$ cat src/rtl/fmc_adc_serdes_tx_pkg.sv
// Shared types and constants for the 2-lane serial ADC transmitter.
package fmc_adc_serdes_tx_pkg;
  localparam int c_BITS_PER_FRAME = 8;
  localparam int c_SAMPLE_WIDTH   = 14;

  typedef enum logic [1:0] {
    MODE_EXT   = 2'd0,
    MODE_TRI   = 2'd1,
    MODE_FIXED = 2'd2,
    MODE_ZERO  = 2'd3
  } t_tx_mode;

  typedef enum logic {
    IDLE = 1'b0,
    TX   = 1'b1
  } t_tx_state;

  typedef logic [c_SAMPLE_WIDTH-1:0] t_word;
endpackage

$ cat src/rtl/fmc_adc_serdes_tx_if.sv
// Sample-side and serial-side signal bundle of the transmitter.
interface fmc_adc_serdes_tx_if #(
  parameter int NB_CH = 4
);
  logic                   en_i;
  logic [1:0]             mode_i;
  logic [NB_CH-1:0][13:0] sample_i;
  logic                   sample_valid_i;
  logic                   sample_ready_o;
  logic                   fr_o;
  logic [NB_CH-1:0]       outa_o;
  logic [NB_CH-1:0]       outb_o;
  logic [15:0]            underrun_cnt_o;
  logic                   busy_o;

  modport master (
    output en_i, mode_i, sample_i, sample_valid_i,
    input  sample_ready_o, fr_o, outa_o, outb_o, underrun_cnt_o, busy_o
  );

  modport slave (
    input  en_i, mode_i, sample_i, sample_valid_i,
    output sample_ready_o, fr_o, outa_o, outb_o, underrun_cnt_o, busy_o
  );
endinterface

$ cat src/rtl/fmc_adc_pattern_gen.sv
// Internal word source: shared triangle, fixed word or zero.
// word_o already reflects the post-advance triangle value so the caller can
// load it in the same cycle it pulses adv_i.
module fmc_adc_pattern_gen
  import fmc_adc_serdes_tx_pkg::*;
#(
  parameter int          g_TRI_STEP      = 8,
  parameter int          g_TRI_LIMIT     = 400,
  parameter logic [13:0] g_FIXED_PATTERN = 14'h1555
) (
  input  logic     clk_i,
  input  logic     rst_n_i,
  input  logic     adv_i,
  input  t_tx_mode mode_i,
  output t_word    word_o
);
  localparam logic signed [13:0] c_LIM  = 14'(g_TRI_LIMIT);
  localparam logic signed [13:0] c_STEP = 14'(g_TRI_STEP);

  logic signed [13:0] tri_q, tri_d, nxt_val;
  logic               dir_q, dir_d, nxt_dir, flip; // dir: 0 = up

  // Flip direction once outside the limit, then step; commit only on adv_i.
  always_comb begin
    flip    = (tri_q > c_LIM) || (tri_q < -c_LIM);
    nxt_dir = dir_q ^ flip;
    nxt_val = nxt_dir ? (tri_q - c_STEP) : (tri_q + c_STEP);
    tri_d   = tri_q;
    dir_d   = dir_q;
    if (adv_i) begin
      tri_d = nxt_val;
      dir_d = nxt_dir;
    end
    word_o = '0;
    case (mode_i)
      MODE_TRI:   word_o = nxt_val;
      MODE_FIXED: word_o = g_FIXED_PATTERN;
      default:    word_o = '0;
    endcase
  end

  // Triangle state register.
  always_ff @(posedge clk_i or negedge rst_n_i) begin
    if (!rst_n_i) begin
      tri_q <= '0;
      dir_q <= 1'b0;
    end else begin
      tri_q <= tri_d;
      dir_q <= dir_d;
    end
  end
endmodule

$ cat src/rtl/fmc_adc_serdes_tx.sv
// LTC2174-style 2-lane serializer: per channel, odd bits on outa, even bits
// on outb, 8-cycle frame with fr high for the first four bit slots.
module fmc_adc_serdes_tx
  import fmc_adc_serdes_tx_pkg::*;
#(
  parameter int          g_NB_CHANNELS   = 4,
  parameter int          g_TRI_STEP      = 8,
  parameter int          g_TRI_LIMIT     = 400,
  parameter logic [13:0] g_FIXED_PATTERN = 14'h1555
) (
  input  logic               clk_i,
  input  logic               rst_n_i,
  fmc_adc_serdes_tx_if.slave bus
);
  localparam logic [2:0] c_LAST = 3'(c_BITS_PER_FRAME - 1);

  t_tx_state state_q, state_d;
  logic [2:0] cnt_q, cnt_d;   // bit slot currently on the output pins
  logic [g_NB_CHANNELS-1:0][c_SAMPLE_WIDTH-1:0] sr_q, sr_d, hold_q, hold_d, src;
  logic [g_NB_CHANNELS-1:0] outa_q, outa_d, outb_q, outb_d;
  logic [15:0] underrun_q, underrun_d;
  logic        fr_q, fr_d, load, ready, adv;
  t_tx_mode    mode;
  t_word       pat_word;

  assign mode  = t_tx_mode'(bus.mode_i);
  assign load  = bus.en_i && ((state_q == IDLE) || (cnt_q == c_LAST));
  assign ready = load && (mode == MODE_EXT);
  assign adv   = load && (mode == MODE_TRI);

  fmc_adc_pattern_gen #(
    .g_TRI_STEP      (g_TRI_STEP),
    .g_TRI_LIMIT     (g_TRI_LIMIT),
    .g_FIXED_PATTERN (g_FIXED_PATTERN)
  ) u_pat (
    .clk_i   (clk_i),
    .rst_n_i (rst_n_i),
    .adv_i   (adv),
    .mode_i  (mode),
    .word_o  (pat_word)
  );

  // Frame sequencing, held external word and underrun accounting.
  always_comb begin
    state_d    = state_q;
    cnt_d      = cnt_q;
    hold_d     = hold_q;
    underrun_d = underrun_q;
    if (load) begin
      state_d = TX;
      cnt_d   = '0;
    end else if (state_q == TX) begin
      if (cnt_q == c_LAST) begin
        state_d = IDLE;
        cnt_d   = '0;
      end else begin
        cnt_d = cnt_q + 3'd1;
      end
    end
    if (ready) begin
      if (bus.sample_valid_i) hold_d = bus.sample_i;
      else if (underrun_q != 16'hFFFF) underrun_d = underrun_q + 16'd1;
    end
    fr_d = (state_d == TX) && (cnt_d < 3'd4);
  end

  // Per-channel lane shifters: top two bits go out, the rest shift up by two.
  for (genvar g = 0; g < g_NB_CHANNELS; g++) begin : g_lane
    assign src[g]    = (mode != MODE_EXT) ? pat_word :
                       (bus.sample_valid_i ? bus.sample_i[g] : hold_q[g]);
    assign sr_d[g]   = load ? {src[g][11:0], 2'b00} : {sr_q[g][11:0], 2'b00};
    assign outa_d[g] = load ? src[g][13] :
                       ((state_q == TX) && (cnt_q < 3'd6)) ? sr_q[g][13] : 1'b0;
    assign outb_d[g] = load ? src[g][12] :
                       ((state_q == TX) && (cnt_q < 3'd6)) ? sr_q[g][12] : 1'b0;
  end

  // State and registered serial outputs.
  always_ff @(posedge clk_i or negedge rst_n_i) begin
    if (!rst_n_i) begin
      state_q    <= IDLE;
      cnt_q      <= '0;
      sr_q       <= '0;
      hold_q     <= '0;
      outa_q     <= '0;
      outb_q     <= '0;
      fr_q       <= 1'b0;
      underrun_q <= '0;
    end else begin
      state_q    <= state_d;
      cnt_q      <= cnt_d;
      sr_q       <= sr_d;
      hold_q     <= hold_d;
      outa_q     <= outa_d;
      outb_q     <= outb_d;
      fr_q       <= fr_d;
      underrun_q <= underrun_d;
    end
  end

  assign bus.sample_ready_o = ready;
  assign bus.fr_o           = fr_q;
  assign bus.outa_o         = outa_q;
  assign bus.outb_o         = outb_q;
  assign bus.underrun_cnt_o = underrun_q;
  assign bus.busy_o         = (state_q == TX);
endmodule
$ cat src/flat_wrapper.sv
// flat-port wrapper written by rule: the top's interface ports become plain ports
module fmc_adc_serdes_tx_flat import fmc_adc_serdes_tx_pkg::*;
#(
  parameter int          g_NB_CHANNELS   = 4,
  parameter int          g_TRI_STEP      = 8,
  parameter int          g_TRI_LIMIT     = 400,
  parameter logic [13:0] g_FIXED_PATTERN = 14'h1555
)
  (clk_i, rst_n_i, bus_en_i, bus_mode_i, bus_sample_i, bus_sample_valid_i, bus_sample_ready_o, bus_fr_o, bus_outa_o, bus_outb_o, bus_underrun_cnt_o, bus_busy_o);
  fmc_adc_serdes_tx_if bus_i ();
  input  logic clk_i;
  input  logic rst_n_i;
  input wire logic [$bits(bus_i.en_i)-1:0] bus_en_i;
  input wire logic [$bits(bus_i.mode_i)-1:0] bus_mode_i;
  input wire logic [$bits(bus_i.sample_i)-1:0] bus_sample_i;
  input wire logic [$bits(bus_i.sample_valid_i)-1:0] bus_sample_valid_i;
  output wire logic [$bits(bus_i.sample_ready_o)-1:0] bus_sample_ready_o;
  output wire logic [$bits(bus_i.fr_o)-1:0] bus_fr_o;
  output wire logic [$bits(bus_i.outa_o)-1:0] bus_outa_o;
  output wire logic [$bits(bus_i.outb_o)-1:0] bus_outb_o;
  output wire logic [$bits(bus_i.underrun_cnt_o)-1:0] bus_underrun_cnt_o;
  output wire logic [$bits(bus_i.busy_o)-1:0] bus_busy_o;
  assign bus_i.en_i = bus_en_i;
  assign bus_i.mode_i = bus_mode_i;
  assign bus_i.sample_i = bus_sample_i;
  assign bus_i.sample_valid_i = bus_sample_valid_i;
  assign bus_sample_ready_o = bus_i.sample_ready_o;
  assign bus_fr_o = bus_i.fr_o;
  assign bus_outa_o = bus_i.outa_o;
  assign bus_outb_o = bus_i.outb_o;
  assign bus_underrun_cnt_o = bus_i.underrun_cnt_o;
  assign bus_busy_o = bus_i.busy_o;
  fmc_adc_serdes_tx #(.g_NB_CHANNELS(g_NB_CHANNELS), .g_TRI_STEP(g_TRI_STEP), .g_TRI_LIMIT(g_TRI_LIMIT), .g_FIXED_PATTERN(g_FIXED_PATTERN)) u_core (.clk_i(clk_i), .rst_n_i(rst_n_i), .bus(bus_i));
endmodule
$ cat config.mk
export PLATFORM = asap7
export DESIGN_NAME = fmc_adc_serdes_tx_flat
export DESIGN_NICKNAME = d
export VERILOG_FILES = /design/src/rtl/fmc_adc_serdes_tx_pkg.sv /design/src/rtl/fmc_adc_serdes_tx_if.sv /design/src/rtl/fmc_adc_pattern_gen.sv /design/src/rtl/fmc_adc_serdes_tx.sv /design/src/flat_wrapper.sv
export SDC_FILE = /design/constraint.sdc
export NUM_CORES = 1
export LEC_CHECK = 0
export BUFFER_PORTS_ARGS = -buffer_cell BUFx2_ASAP7_75t_R
export CORE_UTILIZATION = 35
export CORNER = TC
export DETAILED_ROUTE_END_ITERATION = 8
export GPL_ROUTABILITY_DRIVEN = 0
export PLACE_DENSITY = 0.64
export SETUP_SLACK_MARGIN = 50.0
export SLEW_MARGIN = 20
export SYNTH_ARGS = -nofsm -noshare
export SYNTH_HDL_FRONTEND = slang
export SYNTH_SLANG_ARGS = --single-unit
$ cat constraint.sdc
# times in ps, capacitances in fF
create_clock -name clk_i -period 1033 [get_ports clk_i]
set_clock_uncertainty 10 [all_clocks]
set_input_delay 154.95 -clock clk_i [delete_from_list [all_inputs] [get_ports clk_i]]
set_output_delay 154.95 -clock clk_i [all_outputs]
set_load 5 [all_outputs]
==> flow_summary.html, run 1 <==
<table>
<tr><th>Metric</th><th>Value</th></tr>
<tr><th colspan="2">Worst setup path</th></tr>
<tr><td>Worst setup path start</td><td>bus_mode_i[0]</td></tr>
<tr><td>Worst Path Arrival</td><td>between 600 and 700 ps</td></tr>
<tr><td>Worst Path Max Fanout</td><td>54</td></tr>
<tr><td>Worst flop-to-flop path startpoint</td><td>u_core.u_pat.tri_q[9]$_DFFE_PN0P_</td></tr>
<tr><td>Critical Path Sink Type</td><td>register</td></tr>
<tr><td>Startpoint Class</td><td>input port</td></tr>
<tr><td>CP Class</td><td>in -&gt; reg</td></tr>
<tr><td>Req. time, crit path</td><td>between 1000 and 1500 ps</td></tr>
<tr><th colspan="2">Global routing</th></tr>
<tr><td>Largest net degree at the start of global routing</td><td>79</td></tr>
<tr><td>Gr usage total</td><td>under 10%</td></tr>
<tr><td>Vias in the first global route</td><td>roughly 6700</td></tr>
<tr><td>Global-route wire length before repair</td><td>around 3200 µm</td></tr>
<tr><td>Overall overflow remaining after global route</td><td>0</td></tr>
<tr><th colspan="2">Synth</th></tr>
<tr><td>Main synth FF type</td><td>DFFASRHQNx1</td></tr>
<tr><td>Post-synthesis instance total</td><td>about 730</td></tr>
<tr><td>Dominant cells by area after synthesis</td><td>DFFASRHQNx1, AO21x1, NOR2x1, NAND2x1, BUFx2</td></tr>
<tr><td>Area share of the largest cell type after synthesis</td><td>50.1%</td></tr>
<tr><td>Synth warnings</td><td>1</td></tr>
<tr><td>Ys async rst share</td><td>100%</td></tr>
<tr><td>Count of different cell masters after synthesis</td><td>38</td></tr>
<tr><td>Fraction of the yosys area taken by sequential cells</td><td>around 50%</td></tr>
<tr><td>Post-Syn Area per Cell</td><td>0.151 µm²</td></tr>
<tr><td>Number of synthesized register bits</td><td>between 100 and 150</td></tr>
<tr><td>Cell type contributing the most total cell area after synthesis</td><td>DFFASRHQNx1</td></tr>
<tr><td>Mapped cell area</td><td>approximately 110 µm²</td></tr>
<tr><th colspan="2">CTS</th></tr>
<tr><td>Hold Buf Count CTS</td><td>0</td></tr>
<tr><td>TritonCTS clock tree</td><td>done</td></tr>
<tr><td>CTS clock-pin slew for the worst setup and hold paths</td><td>roughly 15 ps</td></tr>
<tr><td>Insertion delay to the later sink of the worst-skew pair</td><td>approximately 84 ps</td></tr>
<tr><td>CTS H-tree lvls</td><td>4</td></tr>
<tr><td>CTS Buf Count</td><td>17</td></tr>
<tr><td>Number of gates given a new drive strength after cts</td><td>0</td></tr>
<tr><td>Number of buffers on the longest clock path</td><td>2</td></tr>
<tr><td>Number of clock sinks</td><td>~150</td></tr>
<tr><td>Clock root cell</td><td>BUFx4</td></tr>
<tr><td>Postcts setup bufs</td><td>0</td></tr>
<tr><th colspan="2">Layout</th></tr>
<tr><td>Multi-input combinational cell area</td><td>around 49 µm²</td></tr>
<tr><td>Fill count</td><td>about 1500</td></tr>
<tr><td>Share of cells above drive strength 1</td><td>a little under a quarter</td></tr>
<tr><td>Most frequent cells in the layout</td><td>DFFASRHQNx1, TIEHIx1, AO21x1</td></tr>
<tr><td>Register area</td><td>around 55 µm²</td></tr>
<tr><td>Final core utilization</td><td>around two fifths</td></tr>
<tr><td>Number of nets in the layout</td><td>roughly 990</td></tr>
<tr><td>Number of antenna repair diodes</td><td>0</td></tr>
<tr><td>Area growth syn-to-layout</td><td>16.4%</td></tr>
<tr><th colspan="2">Place</th></tr>
<tr><td>Input/output buffers</td><td>between 80 and 90</td></tr>
<tr><td>Worst slack after detailed placement</td><td>between 300 and 400 ps</td></tr>
<tr><td>Final HPWL DP</td><td>between 1000 and 1500 µm</td></tr>
<tr><th colspan="2">Timing</th></tr>
<tr><td>Total count of hold-check failures in the final report</td><td>0</td></tr>
<tr><td>Final setup viols</td><td>0</td></tr>
<tr><td>Setup TNS after final layout</td><td>0 ps</td></tr>
<tr><td>Final worst-path cycle share</td><td>between 50 and 60%</td></tr>
<tr><td>Minimum hold slack</td><td>between 30 and 40 ps</td></tr>
<tr><td>Slew HR</td><td>a little under a quarter</td></tr>
<tr><td>Max Fclk</td><td>~1700 MHz</td></tr>
<tr><td>Crit path time final</td><td>roughly 600 ps</td></tr>
<tr><td>Count of final max-slew check failures</td><td>0</td></tr>
<tr><td>Worst Setup Slack, final</td><td>roughly 440 ps</td></tr>
<tr><td>Measured slew at the worst slew-check pin</td><td>approximately 250 ps</td></tr>
<tr><td>Unrepaired setup endpoints after global routing</td><td>false</td></tr>
<tr><th colspan="2">Routing</th></tr>
<tr><td>M2 layer wirelength in the final routing</td><td>about 760 µm</td></tr>
<tr><td>DRT Wirelength</td><td>1980 µm</td></tr>
<tr><td>Via count of the routed design</td><td>~7000</td></tr>
<tr><td>Wirelength per Cell</td><td>between 1.5 and 2 µm</td></tr>
<tr><td>Wire length on M3</td><td>954 µm</td></tr>
<tr><td>Via-per-instance ratio</td><td>6.52</td></tr>
<tr><td>Number of detailed-routing iterations run before antenna repair</td><td>4</td></tr>
<tr><td>DRC marker count from the first detailed-route iteration</td><td>200</td></tr>
<tr><td>Length of routed M4 wiring</td><td>about 200 µm</td></tr>
<tr><td>Post-detailed-route count of antenna-violating nets</td><td>0</td></tr>
<tr><td>Count of unresolved DRC violations after routing</td><td>0</td></tr>
<tr><th colspan="2">Die</th></tr>
<tr><td>Die outline area</td><td>388 µm²</td></tr>
<tr><td>Starting density of the core</td><td>between 30% and 40%</td></tr>
<tr><td>Overall die width</td><td>between 15 and 20 µm</td></tr>
<tr><td>Number of rows in the core area</td><td>65</td></tr>
<tr><td># IOs</td><td>just under 90</td></tr>
<tr><td>Core outline area</td><td>roughly 310 µm²</td></tr>
<tr><td>Chip height</td><td>slightly below 20 µm</td></tr>
<tr><th colspan="2">Outcome</th></tr>
<tr><td>Status</td><td>finished, final reports clean</td></tr>
<tr><th colspan="2">Power and ir drop</th></tr>
<tr><td>Worst vdd ir</td><td>1.40 mV</td></tr>
<tr><td>Total power density per cell area</td><td>roughly 5000 nW/µm²</td></tr>
<tr><td>Leakage power of the design</td><td>about 87 nW</td></tr>
<tr><th colspan="2">Worst hold path</th></tr>
<tr><td>Class of the most critical hold timing path</td><td>reg -&gt; reg</td></tr>
<tr><td>Hold_sp</td><td>u_core.sr_q[25]$_DFF_PN0_</td></tr>
<tr><th colspan="2">Flow run</th></tr>
<tr><td>Max-cap viol count</td><td>0</td></tr>
</table>
worst max-delay path: stages:
cell and delay [ps]:
BUFx2 29, NOR2x2 73, OA211x2 83, AND2x2 107, BUFx3 90, NOR2x1 30
AO21x1 28
metal layers:
layer | global-route usage (%) | part of all wire [%] | vias up
M4 | 3.21 | 10 | 57
M7 | 0 | 0 | -
M6 | 0 | 0 | 0
M3 | 12.6 | 48 | 308
M1 | - | - | 2709
M5 | 1.93 | 3.4 | 0
M2 | 14.3 | 38 | 3931
flip-flops by register name, indices dropped and copies added, names as in the netlist:
| signal | cells |
|---|---|
| u_core.bus.busy_o | 1 |
| u_core.bus.underrun_cnt_o | 16 |
| u_core.bus.outa_o | 4 |
| u_core.sr_q | 48 |
| u_core.bus.fr_o | 1 |
| u_core.cnt_q | 3 |
| u_core.bus.outb_o | 4 |
| u_core.u_pat.tri_q | 11 |
| u_core.hold_q | 56 |
| u_core.u_pat.dir_q | 1 |
power breakdown:
group          internal, mW  switching [mW]  total [mW]
Sequential            0.236          0.0446       0.281
Clock                0.0872          0.0647       0.152
Combinational         0.110           0.104       0.213
Total                 0.433           0.213       0.646
final timing paths:
check / end / slack, ps / depth (start not counted)
min reg2reg: u_core.sr_q[27]$_DFF_PN0_ / 37 / 1
max: u_core.hold_q[14]$_DFFE_PN0P_ / 444 / 7
max reg2reg: u_core.sr_q[55]$_DFF_PN0_ / 502 / 12
min: u_core.sr_q[27]$_DFF_PN0_ / 37 / 1
max in group asynchronous: u_core.hold_q[46]$_DFFE_PN0P_ / 755 / 2
min in group asynchronous: u_core.hold_q[37]$_DFFE_PN0P_ / 78 / 1
synth_stat cells, types with 3 or more instances:
cell         count
OR2x2            4
OAI21x1         18
XNOR2x1          4
XOR2x2           3
AND2x2          23
AOI21x1         14
BUFx3            3
DFFASRHQNx1    145
OA21x2          31
BUFx2           44
AO221x1          6
OR4x1           11
INVx1           50
AO21x1         112
AND3x1          15
OA211x2         17
OR3x1           21
NAND2x1         42
XNOR2x2         15
AO222x2          4
NOR2x1         103
AOI22x1         20
final cells by class:
| type | instances | share of cell area, % |
|---|---|---|
| Inverter | 50 | 1.71 |
| Clock buffer | 24 | 3.38 |
| Multi-Input combinational cell | 480 | 38.0 |
| Tap cell | 130 | 2.97 |
| Sequential cell | 145 | 43.1 |
| Tie cell | 145 | 4.97 |
| Clock inverter | 8 | 0.491 |
| Timing Repair Buffer | 92 | 5.38 |
per-stage QoR:
step	cells	cell area (µm²)	total power, mW
after floorplan	870	116	0.470
after global placement	1042	123	0.496
after detailed placement	1042	123	0.498
after CTS	1074	128	0.650
after global routing	1074	128	0.671
final	1074	128	0.646
cell families after synthesis:
logic type	after synthesis	synth area share [%]
buf+inv	100	5.53
compound gates	225	21.5
xor+xnor	24	3.59
flops	145	50.1
fa+ha+maj	1	0.186
other cells	1	0.0399
simple gates	230	19.1
Power figures use the tool's default switching activity.
==> run 2: changes to the inputs <==
==> constraint.sdc (replaced) <==
# times in ps, capacitances in fF
create_clock -name clk_i -period 560 [get_ports clk_i]
set_clock_uncertainty 10 [all_clocks]
set_input_delay 84 -clock clk_i [delete_from_list [all_inputs] [get_ports clk_i]]
set_output_delay 84 -clock clk_i [all_outputs]
set_load 5 [all_outputs]
==> flow_summary.html, run 2 (synthesized netlist as in run 1, its figures left out) <==
<table>
<tr><th>Metric</th><th>Value</th></tr>
<tr><th colspan="2">Outcome</th></tr>
<tr><td>Status</td><td>finished, final reports clean</td></tr>
<tr><th colspan="2">Global routing</th></tr>
<tr><td>Largest net degree at the start of global routing</td><td>between 100 and 150</td></tr>
<tr><td>Gr usage total</td><td>~6.5%</td></tr>
<tr><td>Global-route wire length before repair</td><td>3260 µm</td></tr>
<tr><td>Vias in the first global route</td><td>6610</td></tr>
<tr><td>Overall overflow remaining after global route</td><td>0</td></tr>
<tr><th colspan="2">Layout</th></tr>
<tr><td>Number of antenna repair diodes</td><td>0</td></tr>
<tr><td>Number of nets in the layout</td><td>between 1000 and 1500</td></tr>
<tr><td>Final core utilization</td><td>between 40 and 50%</td></tr>
<tr><td>Register ranked first by flip-flop count</td><td>u_core.hold_q</td></tr>
<tr><td>Most frequent cells in the layout</td><td>DFFASRHQNx1, TIEHIx1, AO21x1</td></tr>
<tr><td>Max FFs per register</td><td>56</td></tr>
<tr><td>Share of cells above drive strength 1</td><td>between 20% and 30%</td></tr>
<tr><td>Area growth syn-to-layout</td><td>17.1%</td></tr>
<tr><th colspan="2">Timing</th></tr>
<tr><td>Crit path time final</td><td>486 ps</td></tr>
<tr><td>Minimum hold slack</td><td>around 12 ps</td></tr>
<tr><td>Max Fclk</td><td>2060 MHz</td></tr>
<tr><td>Slew HR</td><td>roughly 33%</td></tr>
<tr><td>Measured slew at the worst slew-check pin</td><td>about 210 ps</td></tr>
<tr><td>Setup TNS after final layout</td><td>0 ps</td></tr>
<tr><td>Total count of hold-check failures in the final report</td><td>0</td></tr>
<tr><td>Count of final max-slew check failures</td><td>0</td></tr>
<tr><td>Worst Setup Slack, final</td><td>between 70 and 80 ps</td></tr>
<tr><td>Final setup viols</td><td>0</td></tr>
<tr><td>Final worst-path cycle share</td><td>~87%</td></tr>
<tr><td>Unrepaired setup endpoints after global routing</td><td>false</td></tr>
<tr><th colspan="2">CTS</th></tr>
<tr><td>Number of clock sinks</td><td>145</td></tr>
<tr><td>CTS Buf Count</td><td>17</td></tr>
<tr><td>Clock root cell</td><td>BUFx4</td></tr>
<tr><td>Number of gates given a new drive strength after cts</td><td>0</td></tr>
<tr><td>Number of buffers on the longest clock path</td><td>2</td></tr>
<tr><td>TritonCTS clock tree</td><td>done</td></tr>
<tr><td>CTS clock-pin slew for the worst setup and hold paths</td><td>around 16 ps</td></tr>
<tr><td>Insertion delay to the later sink of the worst-skew pair</td><td>approximately 85 ps</td></tr>
<tr><td>Hold Buf Count CTS</td><td>0</td></tr>
<tr><td>CTS H-tree lvls</td><td>4</td></tr>
<tr><th colspan="2">Power and ir drop</th></tr>
<tr><td>Sequential fraction of design power</td><td>a little over two fifths</td></tr>
<tr><td>Internal power</td><td>between 0.7 and 0.8 mW</td></tr>
<tr><td>Worst vdd ir</td><td>2.53 mV</td></tr>
<tr><td>Combinational share of power</td><td>between 30% and 40%</td></tr>
<tr><td>Leakage power of the design</td><td>88.6 nW</td></tr>
<tr><td>Portion of total power attributed to the clock network</td><td>between 20% and 30%</td></tr>
<tr><td>Switching pwr</td><td>roughly 0.39 mW</td></tr>
<tr><td>Total power density per cell area</td><td>9170 nW/µm²</td></tr>
<tr><td>Fraction of power spent switching nets</td><td>33.3%</td></tr>
<tr><th colspan="2">Die</th></tr>
<tr><td>Die outline area</td><td>388 µm²</td></tr>
<tr><td>Core outline area</td><td>~310 µm²</td></tr>
<tr><td>Overall die width</td><td>slightly below 20 µm</td></tr>
<tr><td>Starting density of the core</td><td>between 30% and 40%</td></tr>
<tr><td># IOs</td><td>between 80 and 90</td></tr>
<tr><td>Chip height</td><td>19.7 µm</td></tr>
<tr><td>Number of rows in the core area</td><td>between 60 and 70</td></tr>
<tr><th colspan="2">Routing</th></tr>
<tr><td>DRC marker count from the first detailed-route iteration</td><td>approximately 180</td></tr>
<tr><td>Count of unresolved DRC violations after routing</td><td>0</td></tr>
<tr><td>M2 layer wirelength in the final routing</td><td>roughly 800 µm</td></tr>
<tr><td>Post-detailed-route count of antenna-violating nets</td><td>0</td></tr>
<tr><td>Via-per-instance ratio</td><td>between 6 and 7</td></tr>
<tr><td>DRT Wirelength</td><td>approximately 2000 µm</td></tr>
<tr><td>Wirelength per Cell</td><td>1.85 µm</td></tr>
<tr><td>Number of detailed-routing iterations run before antenna repair</td><td>4</td></tr>
<tr><td>Wire length on M3</td><td>~950 µm</td></tr>
<tr><td>Length of routed M4 wiring</td><td>180 µm</td></tr>
<tr><td>Via count of the routed design</td><td>7083</td></tr>
<tr><th colspan="2">Worst setup path</th></tr>
<tr><td>Series of cell instances along the critical path</td><td>OR5x1 -&gt; AO21x2 -&gt; AO21x1 -&gt; NAND2x2 -&gt; FAx1 -&gt; OR3x1 -&gt; NOR2x1 -&gt; AND3x1 -&gt; AO32x1 -&gt; XOR2x1 -&gt; OA21x2 -&gt; AOI22x1</td></tr>
<tr><td>Startpoint Class</td><td>register</td></tr>
<tr><td>Worst Path Arrival</td><td>around 530 ps</td></tr>
<tr><td>Reg2reg setup slack</td><td>between 70 and 80 ps</td></tr>
<tr><td>Crit-path max cell delay</td><td>80 ps</td></tr>
<tr><td>CP Class</td><td>reg -&gt; reg</td></tr>
<tr><td>Critical path buffers and inverters</td><td>0</td></tr>
<tr><td>Critical Path Sink Type</td><td>register</td></tr>
<tr><td>Largest delay share family, worst path</td><td>simple AND/OR/NAND/NOR gates</td></tr>
<tr><td>Req. time, crit path</td><td>just over 600 ps</td></tr>
<tr><td>Critical-path cell with the highest stage delay</td><td>DFFASRHQNx1</td></tr>
<tr><td>Worst Path Max Fanout</td><td>7</td></tr>
<tr><th colspan="2">Place</th></tr>
<tr><td>Input/output buffers</td><td>just under 90</td></tr>
<tr><td>Worst slack after detailed placement</td><td>roughly 50 ps</td></tr>
<tr><td>Final HPWL DP</td><td>about 1400 µm</td></tr>
<tr><th colspan="2">Flow run</th></tr>
<tr><td>Max-cap viol count</td><td>0</td></tr>
<tr><th colspan="2">Worst hold path</th></tr>
<tr><td>Class of the most critical hold timing path</td><td>in -&gt; reg</td></tr>
</table>
run 2: cell types whose count changed in the layout (fill, tap and decap cells not counted):
cell,delta
BUFx3,+7
BUFx2,-2
INVx3,+2
BUFx10,+1
BUFx6f,+1
BUFx8,-1
INVx4,+1
INVx5,-1
run 2: power groups by stage:
| stage | clock (mW) | sequential [mW] | combinational [mW] |
|---|---|---|---|
| 2_1_floorplan | 0 | 0.506 | 0.360 |
| 6_report | 0.265 | 0.515 | 0.398 |
| 5_1_grt | 0.279 | 0.522 | 0.421 |
| 3_5_place_dp | 0 | 0.522 | 0.398 |
| 3_3_place_gp | 0 | 0.520 | 0.395 |
| 4_1_cts | 0.269 | 0.515 | 0.400 |
run 2: timing repair:
| item | in CTS | in global routing |
|---|---|---|
| endpoints found under the setup margin | 8 | 0 |
| setup buffers | 5 | 0 |
| endpoints found under the hold margin | 0 | 0 |
run 2: area by class of cell:
cell class,count,area (µm²)
clock inverter,10,0.758
fill,1558,181
tie,145,6.34
clock buffer,20,3.79
tap,130,3.79
multi-input combinational,480,48.6
inverter,50,2.19
timing repair buffer,102,8.03
sequential,145,55.0
run 2: routing by layer:
metal,vias up,share of wire [%],track usage [%]
M5,0,4.1,2.45
M4,58,9.0,2.72
M2,3984,39,14.7
M7,-,0,0
M6,0,0,0
M3,314,48,12.3
M1,2727,-,-
run 2: path summary, 6_finish.rpt:
check,startpoint,endpoint,cells after the start
setup reg to reg,u_core.u_pat.tri_q[12]$_DFFE_PN0P_,u_core.sr_q[55]$_DFF_PN0_,12
hold reg to reg,u_core.sr_q[7]$_DFF_PN0_,u_core.sr_q[9]$_DFF_PN0_,1
setup / recovery,u_core.u_pat.tri_q[12]$_DFFE_PN0P_,u_core.sr_q[55]$_DFF_PN0_,12
min in group asynchronous,rst_n_i,u_core.hold_q[53]$_DFFE_PN0P_,1
hold / removal,bus_sample_i[28],u_core.hold_q[28]$_DFFE_PN0P_,2
max in group asynchronous,rst_n_i,u_core.hold_q[44]$_DFFE_PN0P_,2
run 2: worst reg2reg max path, stage by stage (launching register included):
cell and delay [ps]:
DFFASRHQNx1 80, OR5x1 55, AO21x2 30, AO21x1 43, NAND2x2 24, FAx1 31, OR3x1 43, NOR2x1 13
AND3x1 29, AO32x1 33, XOR2x1 16, OA21x2 36, AOI22x1 17
run 2: metrics by stage:
stage	instances	total power [mW]	cell area [µm²]
global placement	1047	0.915	123
CTS	1082	1.18	128
finish	1082	1.18	128
global route	1082	1.22	128
floorplan	870	0.866	116
detailed placement	1047	0.920	123
==> run 3: changes to the inputs <==
--- a/config.mk
+++ b/config.mk
@@ -6,11 +6,11 @@
 export NUM_CORES = 1
 export LEC_CHECK = 0
 export BUFFER_PORTS_ARGS = -buffer_cell BUFx2_ASAP7_75t_R
-export CORE_UTILIZATION = 35
+export CORE_UTILIZATION = 40
 export CORNER = TC
 export DETAILED_ROUTE_END_ITERATION = 8
 export GPL_ROUTABILITY_DRIVEN = 0
-export PLACE_DENSITY = 0.64
+export PLACE_DENSITY = 0.65
 export SETUP_SLACK_MARGIN = 50.0
 export SLEW_MARGIN = 20
 export SYNTH_ARGS = -nofsm -noshare
==> flow_summary.html, run 3 (synthesized netlist as in run 1, its figures left out) <==
<table>
<tr><th>Metric</th><th>Value</th></tr>
<tr><th colspan="2">Outcome</th></tr>
<tr><td>Status</td><td>finished, final reports clean</td></tr>
<tr><th colspan="2">Global routing</th></tr>
<tr><td>Vias in the first global route</td><td>between 6000 and 7000</td></tr>
<tr><td>Global-route wire length before repair</td><td>between 3000 and 4000 µm</td></tr>
<tr><td>Overall overflow remaining after global route</td><td>0</td></tr>
<tr><td>Largest net degree at the start of global routing</td><td>approximately 100</td></tr>
<tr><td>Gr usage total</td><td>7.25%</td></tr>
<tr><th colspan="2">Die</th></tr>
<tr><td>Chip height</td><td>about 19 µm</td></tr>
<tr><td>Overall die width</td><td>18.6 µm</td></tr>
<tr><td>Starting density of the core</td><td>slightly above 40%</td></tr>
<tr><td># IOs</td><td>just under 90</td></tr>
<tr><td>Number of rows in the core area</td><td>between 60 and 70</td></tr>
<tr><td>Die outline area</td><td>around 340 µm²</td></tr>
<tr><td>Core outline area</td><td>around 270 µm²</td></tr>
<tr><th colspan="2">CTS</th></tr>
<tr><td>Number of buffers on the longest clock path</td><td>2</td></tr>
<tr><td>Number of clock sinks</td><td>roughly 150</td></tr>
<tr><td>TritonCTS clock tree</td><td>done</td></tr>
<tr><td>Clock root cell</td><td>BUFx4</td></tr>
<tr><td>CTS H-tree lvls</td><td>4</td></tr>
<tr><td>Insertion delay to the later sink of the worst-skew pair</td><td>roughly 84 ps</td></tr>
<tr><td>CTS clock-pin slew for the worst setup and hold paths</td><td>16 ps</td></tr>
<tr><td>CTS Buf Count</td><td>17</td></tr>
<tr><th colspan="2">Routing</th></tr>
<tr><td>Via-per-instance ratio</td><td>~6.6</td></tr>
<tr><td>M2 layer wirelength in the final routing</td><td>790 µm</td></tr>
<tr><td>DRC marker count from the first detailed-route iteration</td><td>170</td></tr>
<tr><td>Wirelength per Cell</td><td>approximately 1.8 µm</td></tr>
<tr><td>Count of unresolved DRC violations after routing</td><td>0</td></tr>
<tr><td>Number of detailed-routing iterations run before antenna repair</td><td>3</td></tr>
<tr><td>Via count of the routed design</td><td>about 7000</td></tr>
<tr><td>Post-detailed-route count of antenna-violating nets</td><td>0</td></tr>
<tr><td>Wire length on M3</td><td>roughly 990 µm</td></tr>
<tr><td>DRT Wirelength</td><td>just under 2000 µm</td></tr>
<tr><td>Length of routed M4 wiring</td><td>between 100 and 150 µm</td></tr>
<tr><th colspan="2">Timing</th></tr>
<tr><td>Worst Setup Slack, final</td><td>72.3 ps</td></tr>
<tr><td>Total count of hold-check failures in the final report</td><td>0</td></tr>
<tr><td>Measured slew at the worst slew-check pin</td><td>~180 ps</td></tr>
<tr><td>Max Fclk</td><td>around 2100 MHz</td></tr>
<tr><td>Minimum hold slack</td><td>11.5 ps</td></tr>
<tr><td>Setup TNS after final layout</td><td>0 ps</td></tr>
<tr><td>Crit path time final</td><td>between 400 and 500 ps</td></tr>
<tr><td>Count of final max-slew check failures</td><td>0</td></tr>
<tr><td>Slew HR</td><td>around 44%</td></tr>
<tr><td>Unrepaired setup endpoints after global routing</td><td>false</td></tr>
<tr><td>Final setup viols</td><td>0</td></tr>
<tr><td>Final worst-path cycle share</td><td>slightly below 90%</td></tr>
<tr><th colspan="2">Power and ir drop</th></tr>
<tr><td>Worst vdd ir</td><td>~3.4 mV</td></tr>
<tr><td>Fraction of power spent switching nets</td><td>about a third</td></tr>
<tr><td>Leakage power of the design</td><td>92.1 nW</td></tr>
<tr><td>Sequential fraction of design power</td><td>a little over two fifths</td></tr>
<tr><td>Combinational share of power</td><td>between 30% and 40%</td></tr>
<tr><td>Internal power</td><td>between 0.8 and 0.9 mW</td></tr>
<tr><td>Portion of total power attributed to the clock network</td><td>between 20% and 30%</td></tr>
<tr><td>Switching pwr</td><td>0.400 mW</td></tr>
<tr><td>Total power</td><td>~1.2 mW</td></tr>
<tr><td>Total power density per cell area</td><td>slightly above 9000 nW/µm²</td></tr>
<tr><th colspan="2">Worst setup path</th></tr>
<tr><td>Worst Path Arrival</td><td>~530 ps</td></tr>
<tr><td>Series of cell instances along the critical path</td><td>OR5x1 -&gt; AO21x2 -&gt; AO21x1 -&gt; NAND2x2 -&gt; FAx1 -&gt; OR3x1 -&gt; NOR2x1 -&gt; AND3x1 -&gt; AO32x1 -&gt; XOR2x1 -&gt; OA21x2 -&gt; AOI22x1</td></tr>
<tr><td>Critical path buffers and inverters</td><td>0</td></tr>
<tr><td>Critical-path cell with the highest stage delay</td><td>DFFASRHQNx1</td></tr>
<tr><td>Worst Path Max Fanout</td><td>7</td></tr>
<tr><td>Largest delay share family, worst path</td><td>simple AND/OR/NAND/NOR gates</td></tr>
<tr><td>Startpoint Class</td><td>register</td></tr>
<tr><td>CP Class</td><td>reg -&gt; reg</td></tr>
<tr><td>Crit-path max cell delay</td><td>~80 ps</td></tr>
<tr><td>Critical Path Sink Type</td><td>register</td></tr>
<tr><td>Req. time, crit path</td><td>~600 ps</td></tr>
<tr><th colspan="2">Layout</th></tr>
<tr><td>Share of cells above drive strength 1</td><td>between 20% and 30%</td></tr>
<tr><td>Most frequent cells in the layout</td><td>DFFASRHQNx1, TIEHIx1, AO21x1</td></tr>
<tr><td>Number of nets in the layout</td><td>between 1000 and 1500</td></tr>
<tr><td>Number of antenna repair diodes</td><td>0</td></tr>
<tr><td>Area growth syn-to-layout</td><td>18.9%</td></tr>
<tr><td>Register ranked first by flip-flop count</td><td>u_core.hold_q</td></tr>
<tr><td>Max FFs per register</td><td>56</td></tr>
<tr><th colspan="2">Worst hold path</th></tr>
<tr><td>Class of the most critical hold timing path</td><td>in -&gt; reg</td></tr>
<tr><th colspan="2">Place</th></tr>
<tr><td>Final HPWL DP</td><td>between 1000 and 1500 µm</td></tr>
<tr><td>Worst slack after detailed placement</td><td>roughly 50 ps</td></tr>
<tr><td>Input/output buffers</td><td>88</td></tr>
<tr><th colspan="2">Flow run</th></tr>
<tr><td>Max-cap viol count</td><td>0</td></tr>
</table>
-- run 3: changes by cell type in the layout (fill, tap and decap cells not counted), moves of 2 or more --
cell / change
BUFx24: +2
INVx3: -5
BUFx10: +3
INVx6: +2
BUFx6f: +3
-- run 3: power by group through the flow --
stage                     combinational, mW  sequential [mW]  clock, mW
after floorplan                       0.360            0.506          0
after global placement                0.395            0.520          0
after detailed placement              0.399            0.521          0
after CTS                             0.400            0.515      0.304
after global routing                  0.424            0.521      0.313
final                                 0.401            0.515      0.301
-- run 3: metrics by stage --
step           std cells  instance area, µm²  utilization, %
6_report            1083                 130            47.9
5_1_grt             1083                 130            47.9
4_1_cts             1074                 129            47.4
3_5_place_dp        1041                 123            45.3
3_3_place_gp        1041                 123            45.3
2_1_floorplan        870                 116               -
-- run 3: layer usage --
metal,share of wire (%),global-route usage (%),vias to the layer above
M1,-,-,2740
M2,40,16.5,4058
M3,50,14.7,293
M4,6.6,2.09,73
M5,3.7,2.44,0
M6,0,0,0
M7,0,0,-
-- run 3: final timing paths --
check | startpoint | endpoint | slack [ps] | depth (start not counted)
worst max-delay path | u_core.u_pat.tri_q[12]$_DFFE_PN0P_ | u_core.sr_q[55]$_DFF_PN0_ | 72 | 12
worst min-delay path | bus_sample_i[52] | u_core.hold_q[52]$_DFFE_PN0P_ | 11 | 2
worst max register to register | u_core.u_pat.tri_q[12]$_DFFE_PN0P_ | u_core.sr_q[55]$_DFF_PN0_ | 72 | 12
worst min register to register | u_core.sr_q[5]$_DFF_PN0_ | u_core.sr_q[7]$_DFF_PN0_ | 38 | 1
max in group asynchronous | rst_n_i | u_core.hold_q[24]$_DFFE_PN0P_ | 422 | 4
min in group asynchronous | rst_n_i | u_core.bus.outb_o[1]$_DFF_PN0_ | 25 | 3
-- run 3: area by class of cell --
type / instances / area [µm²]
fill: 1424 / 142
clock inverter: 9 / 0.816
multi-input combinational: 480 / 48.6
clock buffer: 23 / 4.53
inverter: 50 / 2.19
sequential: 145 / 55.0
timing repair buffer: 109 / 9.37
tap: 122 / 3.56
tie: 145 / 6.34
-- run 3: repair_timing --
action / 4_1_cts / 5_1_grt
pin swaps: 0 / 1
hold buffers: 0 / 2
hold endpoints to repair: 0 / 3
endpoints found under the setup margin: 5 / 13
setup buffers: 1 / 5
resized for setup: 0 / 0
